[src/rtl/mod5_pkg.sv]
// mod5_pkg: types, constants and residue arithmetic for the mod-5 checked
// bit-stream link. Shared by the transmitter and the receive-side checker.
//   state_t          transmitter FSM states
//   CHK_W            width of the check field appended to every frame
//   mod5_step(r, b)  next residue after shifting bit b into a number with residue r
//   mod5_check(r)    check digit c such that (8*value + c) mod 5 == 0

package mod5_pkg;

    typedef enum logic [1:0] {
        IDLE,
        DATA,
        CHECK
    } state_t;

    localparam int CHK_W = 3;

    // r' = (2r + b) mod 5, written as a table so it maps to a few LUTs.
    function automatic logic [2:0] mod5_step(input logic [2:0] r, input logic b);
        logic [2:0] n;
        // NOTE: every path assigns n (default arm included) so no latch is implied.
        case (r)
            3'd0:    n = b ? 3'd1 : 3'd0;
            3'd1:    n = b ? 3'd3 : 3'd2;
            3'd2:    n = b ? 3'd0 : 3'd4;
            3'd3:    n = b ? 3'd2 : 3'd1;
            3'd4:    n = b ? 3'd4 : 3'd3;
            default: n = 3'd0;
        endcase
        return n;
    endfunction

    // Appending CHK_W bits multiplies the payload by 8 == 3 (mod 5), so the
    // check digit is c = (5 - 3r mod 5) mod 5.
    function automatic logic [2:0] mod5_check(input logic [2:0] r);
        logic [2:0] c;
        case (r)
            3'd0:    c = 3'd0;
            3'd1:    c = 3'd2;
            3'd2:    c = 3'd4;
            3'd3:    c = 3'd1;
            3'd4:    c = 3'd3;
            default: c = 3'd0;
        endcase
        return c;
    endfunction

endpackage

[src/rtl/mod5_residue.sv]
// mod5_residue: running mod-5 residue of a bit stream read MSB-first.
//   clk   rising-edge clock
//   rstn  asynchronous active-low reset (residue -> 0)
//   clr   synchronous clear, has priority over en
//   en    shift bit b into the residue this cycle
//   b     stream bit
//   r     current residue, 0..4

module mod5_residue
    import mod5_pkg::*;
(
    input  logic       clk,
    input  logic       rstn,
    input  logic       clr,
    input  logic       en,
    input  logic       b,
    output logic [2:0] r
);

    // NOTE: asynchronous active-low reset: rstn sits in the sensitivity list.
    always_ff @(posedge clk or negedge rstn) begin
        if (!rstn) begin
            r <= 3'd0;
        end else if (clr) begin
            r <= 3'd0;
        end else if (en) begin
            // NOTE: sequential state always uses non-blocking assignment.
            r <= mod5_step(r, b);
        end
    end

endmodule

[src/rtl/mod5_serial_tx.sv]
// mod5_serial_tx: accepts a DATA_W-bit payload, shifts it out MSB-first and
// appends a CHK_W-bit check field making the whole frame divisible by 5.
//   clk         rising-edge clock
//   rstn        asynchronous active-low reset
//   in_valid    payload on in_data is valid
//   in_data     payload word
//   in_ready    block accepts a payload this cycle (decoded, not registered)
//   err_inj     sampled at accept; flips the LSB of that frame's check field
//   dout        serial data bit
//   dout_valid  dout carries a frame bit
//   sof         first payload bit is on dout
//   eof         last check bit is on dout

module mod5_serial_tx
    import mod5_pkg::*;
#(
    parameter int DATA_W = 8
) (
    input  logic              clk,
    input  logic              rstn,
    input  logic              in_valid,
    input  logic [DATA_W-1:0] in_data,
    output logic              in_ready,
    input  logic              err_inj,
    output logic              dout,
    output logic              dout_valid,
    output logic              sof,
    output logic              eof
);

    localparam int CNT_W = $clog2((DATA_W > CHK_W) ? DATA_W : CHK_W);
    localparam logic [CNT_W-1:0] LAST_DATA = CNT_W'(DATA_W - 1);
    localparam logic [CNT_W-1:0] LAST_CHK  = CNT_W'(CHK_W - 1);
    localparam logic [CNT_W-1:0] PEN_CHK   = CNT_W'(CHK_W - 2);

    state_t             state;
    logic [CNT_W-1:0]   cnt;
    logic [DATA_W-1:0]  sreg;
    logic [CHK_W-1:0]   chk_sh;
    logic               err_q;
    logic [2:0]         res;
    logic [CHK_W-1:0]   chk_next;
    logic               last_chk;
    logic               accept;

    assign last_chk = (state == CHECK) && (cnt == LAST_CHK);
    assign in_ready = (state == IDLE) || last_chk;
    assign accept   = in_valid && in_ready;

    // The residue register lags dout by one bit, so the final residue is
    // formed here by folding in the payload bit currently on dout.
    assign chk_next = mod5_check(mod5_step(res, dout)) ^ {{(CHK_W-1){1'b0}}, err_q};

    mod5_residue u_residue (
        .clk  (clk),
        .rstn (rstn),
        .clr  (accept),
        .en   (state == DATA),
        .b    (dout),
        .r    (res)
    );

    always_ff @(posedge clk or negedge rstn) begin
        if (!rstn) begin
            state      <= IDLE;
            cnt        <= '0;
            sreg       <= '0;
            chk_sh     <= '0;
            err_q      <= 1'b0;
            dout       <= 1'b0;
            dout_valid <= 1'b0;
            sof        <= 1'b0;
            eof        <= 1'b0;
        end else begin
            sof <= 1'b0;
            eof <= 1'b0;
            if (accept) begin
                // Accept in IDLE or back-to-back at the last check bit.
                state      <= DATA;
                cnt        <= '0;
                dout       <= in_data[DATA_W-1];
                sreg       <= in_data << 1;
                err_q      <= err_inj;
                dout_valid <= 1'b1;
                sof        <= 1'b1;
            end else begin
                case (state)
                    IDLE: begin
                        dout       <= 1'b0;
                        dout_valid <= 1'b0;
                    end
                    DATA: begin
                        if (cnt == LAST_DATA) begin
                            state  <= CHECK;
                            cnt    <= '0;
                            dout   <= chk_next[CHK_W-1];
                            chk_sh <= chk_next << 1;
                        end else begin
                            cnt  <= cnt + 1'b1;
                            dout <= sreg[DATA_W-1];
                            sreg <= sreg << 1;
                        end
                    end
                    CHECK: begin
                        if (cnt == LAST_CHK) begin
                            state      <= IDLE;
                            cnt        <= '0;
                            dout       <= 1'b0;
                            dout_valid <= 1'b0;
                        end else begin
                            cnt    <= cnt + 1'b1;
                            dout   <= chk_sh[CHK_W-1];
                            chk_sh <= chk_sh << 1;
                            eof    <= (cnt == PEN_CHK);
                        end
                    end
                    default: begin
                        state      <= IDLE;
                        cnt        <= '0;
                        dout       <= 1'b0;
                        dout_valid <= 1'b0;
                    end
                endcase
            end
        end
    end

endmodule

[config.mk]
export PLATFORM = asap7
export DESIGN_NAME = mod5_serial_tx
export DESIGN_NICKNAME = d
export VERILOG_FILES = /design/src/rtl/mod5_pkg.sv /design/src/rtl/mod5_residue.sv /design/src/rtl/mod5_serial_tx.sv
export SDC_FILE = /design/constraint.sdc
export NUM_CORES = 1
export LEC_CHECK = 0
export BUFFER_PORTS_ARGS = -buffer_cell BUFx4_ASAP7_75t_R
export CORE_UTILIZATION = 40
export CORNER = TC
export DETAILED_ROUTE_END_ITERATION = 16
export PLACE_DENSITY = 0.67
export SLEW_MARGIN = 20
export SYNTH_ARGS = -nofsm -noshare
export SYNTH_HDL_FRONTEND = slang
export SYNTH_SLANG_ARGS = --single-unit
[constraint.sdc]
# times in ps, capacitances in fF
create_clock -name clk -period 290 [get_ports clk]
set_input_delay 58 -clock clk [delete_from_list [all_inputs] [get_ports clk]]
set_output_delay 58 -clock clk [all_outputs]
set_load 1 [all_outputs]
==> impl_metrics.json <==
{
  "ctsHoldBuffers": 0,
  "start_util": 0.421,
  "worst_pin_slew_ps": 76.1,
  "tritoncts": "done",
  "end_kind": "register",
  "worst_path_max_delay_cell": "DFFASRHQNx1",
  "timing.rr.start": "cnt[1]",
  "fp-row-count": 24,
  "grt_pass1_vias": 1275,
  "synthToLayoutAreaGrowth_pct": 25.9,
  "fin_util": 0.530,
  "netlist_instances": 131,
  "vias": 1363,
  "synth.avg_cell_area_um2": 0.141,
  "antenna_cells": 0,
  "synthFlopType": "DFFASRHQNx1",
  "dieArea_um2": 77.2,
  "power_density_nw_per_um2": 22300,
  "layout-drive-gt1-share": 0.326,
  "async_flop_share": 1.00,
  "cp.required_ps": 323,
  "io_buffer_count": 16,
  "cp_common_cell": "BUFx3",
  "cp.arrival_ps": 317,
  "gp_congestion": 0.487,
  "wl_m2_um": 117,
  "grt_setup_unrepaired": "no",
  "first_pass_iters": 3,
  "fin_setup_tns_ps": 0,
  "r2r_end": "sreg[1]",
  "grt_first_pass_wirelength_um": 577,
  "fill_cells": 233,
  "synth_area_leaders": "DFFASRHQNx1 (45%), AO21x1 (5.7%), AND3x1 (5.2%), INVx1 (5.2%), AO221x1 (4.0%)",
  "htree_num_levels": 1,
  "p_leak_nw": 15.6,
  "grt_max_degree": 23,
  "cts_buffers": 3,
  "final_antenna_net_count": 0,
  "clk_path_buf_depth": 2,
  "drc": 0,
  "status": "completed",
  "drt_iter0_markers": 21,
  "slew_violations": 0,
  "yosysUniqueCellTypes": 31,
  "syn_area_um2": 18.4,
  "yosysWarnings": 1,
  "clkLatencyLatePin_ps": 50,
  "hold_class": "input port to async pin",
  "m3_length_um": 187,
  "clock_skew_ps": 5.38,
  "clkSinkCount": 22,
  "clk_pin_slew_worst_paths_ps": 42,
  "startpoint_type": "register",
  "r2r.worst_path.cells": 6,
  "seq_area_frac_synth": 0.453,
  "worstPathCellList": "BUFx3, NOR3x1, OR3x1, BUFx3, AND3x1, AO21x1",
  "final_nets": 191,
  "grt_usage": 0.0574,
  "die_h_um": 8.79,
  "post-route-min-period_ps": 283,
  "wirelength_um": 342,
  "max_freq_ghz": 3.53,
  "io_pins": 17,
  "synth_top_cell_by_area": "DFFASRHQNx1",
  "critPathKind": "register to register",
  "vias_per_cell": 6.03,
  "ys_seq_elements": 22,
  "maxCapViolations": 0,
  "cpPeakStageDelay_ps": 87,
  "period_share": 0.977,
  "r2r_slack_ps": 7,
  "die_w_um": 8.79,
  "core_area_um2": 43.7,
  "setup_violations": 0,
  "hold_viol_final": 0,
  "ir_worst_vdd_v": 0.00356,
  "hold_slack_ps": 7.61,
  "relSlewSlack": 0.762,
  "dr_wl_m4_um": 27,
  "hpwl_um": 258,
  "netlist.area_leader.share": 0.453,
  "wire_per_inst_um": 1.51,
  "worstPathMaxFanout": 8,
  "clock_tree.root_cell": "BUFx2",
  "grt_overflow": 0
}
-- power by group --
part / total, W / internal, W / switching (W)
clock network: 0.0000415 / 0.0000122 / 0.0000293
logic: 0.000310 / 0.000165 / 0.000145
registers: 0.000165 / 0.000134 / 0.0000311
total: 0.000517 / 0.000312 / 0.000205
-- synth_stat cells (4+ instances only) --
library cell	number
AND2x2	4
INVx1	22
AO21x1	12
OA211x2	5
NOR2x1	7
OA21x2	6
OAI21x1	4
NAND2x1	4
DFFASRHQNx1	22
AO221x1	5
AND3x1	11
-- through the flow --
step,worst slack [ps],power (W),cell area (um2),instances
after floorplan,50.3,0.000413,19.3,152
after global placement,25.3,0.000453,22.4,216
after detailed placement,17.1,0.000457,22.4,216
after CTS,0.619,0.000506,22.9,223
after global routing,1.83,0.000537,23.2,226
final,6.59,0.000517,23.2,226
-- state kept, by name, indices dropped and copies added, names as in the netlist, 2 cells and up --
signal / flops
state: 2
chk_sh: 2
u_residue.r: 3
sreg: 7
cnt: 3
-- how the worst max path moves through the flow --
stage,start,to,depth (start not counted)
floorplan,cnt[2],dout,5
global placement,cnt[1],sreg[7],5
detailed placement,cnt[1],sreg[2],5
CTS,cnt[1],in_ready,4
global route,cnt[1],sreg[1],6
finish,cnt[1],sreg[1],6
-- layer usage --
metal  track usage  share of wire  vias to the layer above
M7               0              0                        -
M6               0              0                        0
M5          0.0180          0.026                        0
M4          0.0155          0.079                       12
M3           0.118           0.55                       77
M2           0.126           0.34                      755
M1               -              -                      519
-- critical path: cells and delay by family (launching register included) --
family                 cells  cell delay (ps)
AOI/OAI and AO/OA          1               16
buffers and inverters      2               70
DFF                        1               87
and+or+nand+nor            3               91
-- repair_timing --
item | 4_1_cts | 5_1_grt
endpoints found under the setup margin | 1 | 1
setup buffers | 3 | 3
resized for setup | 0 | 1
-- placed cells by master, fill, tap and decap left out, types with 2 or more instances in the layout --
cell type and n:
INVx1 22, DFFASRHQNx1 22, TIEHIx1 22, BUFx4 15, AO21x1 12, BUFx3 12
AND3x1 11, NOR2x1 7, OA21x2 6, OA211x2 5, AO221x1 5, AND2x2 4
OAI21x1 4, NAND2x1 4, OR3x1 3, XOR2x2 3, BUFx2 3, AND4x1 2
AO22x1 2
-- kinds of logic after synthesis --
family                    count (synthesis)  share of synthesized area
AOI/OAI and AO/OA                        38                      0.230
and+or+nand+nor                          37                      0.197
xor gates and xnor gates                  3                     0.0261
buffers and inverters                    30                     0.0918
other                                     1                    0.00237
DFF                                      22                      0.453
-- cell type report --
type	count	area (um2)	share of cell area
Multi-Input combinational cell	78	8.35	0.360
Clock inverter	1	0.0729	0.00314
Sequential cell	22	8.34	0.360
Timing Repair Buffer	28	2.70	0.116
Clock buffer	3	0.219	0.00943
Inverter	24	1.15	0.0497
Tie cell	22	0.962	0.0415
Tap cell	48	1.40	0.0603
Note: power is estimated with default switching activity, not from simulation.
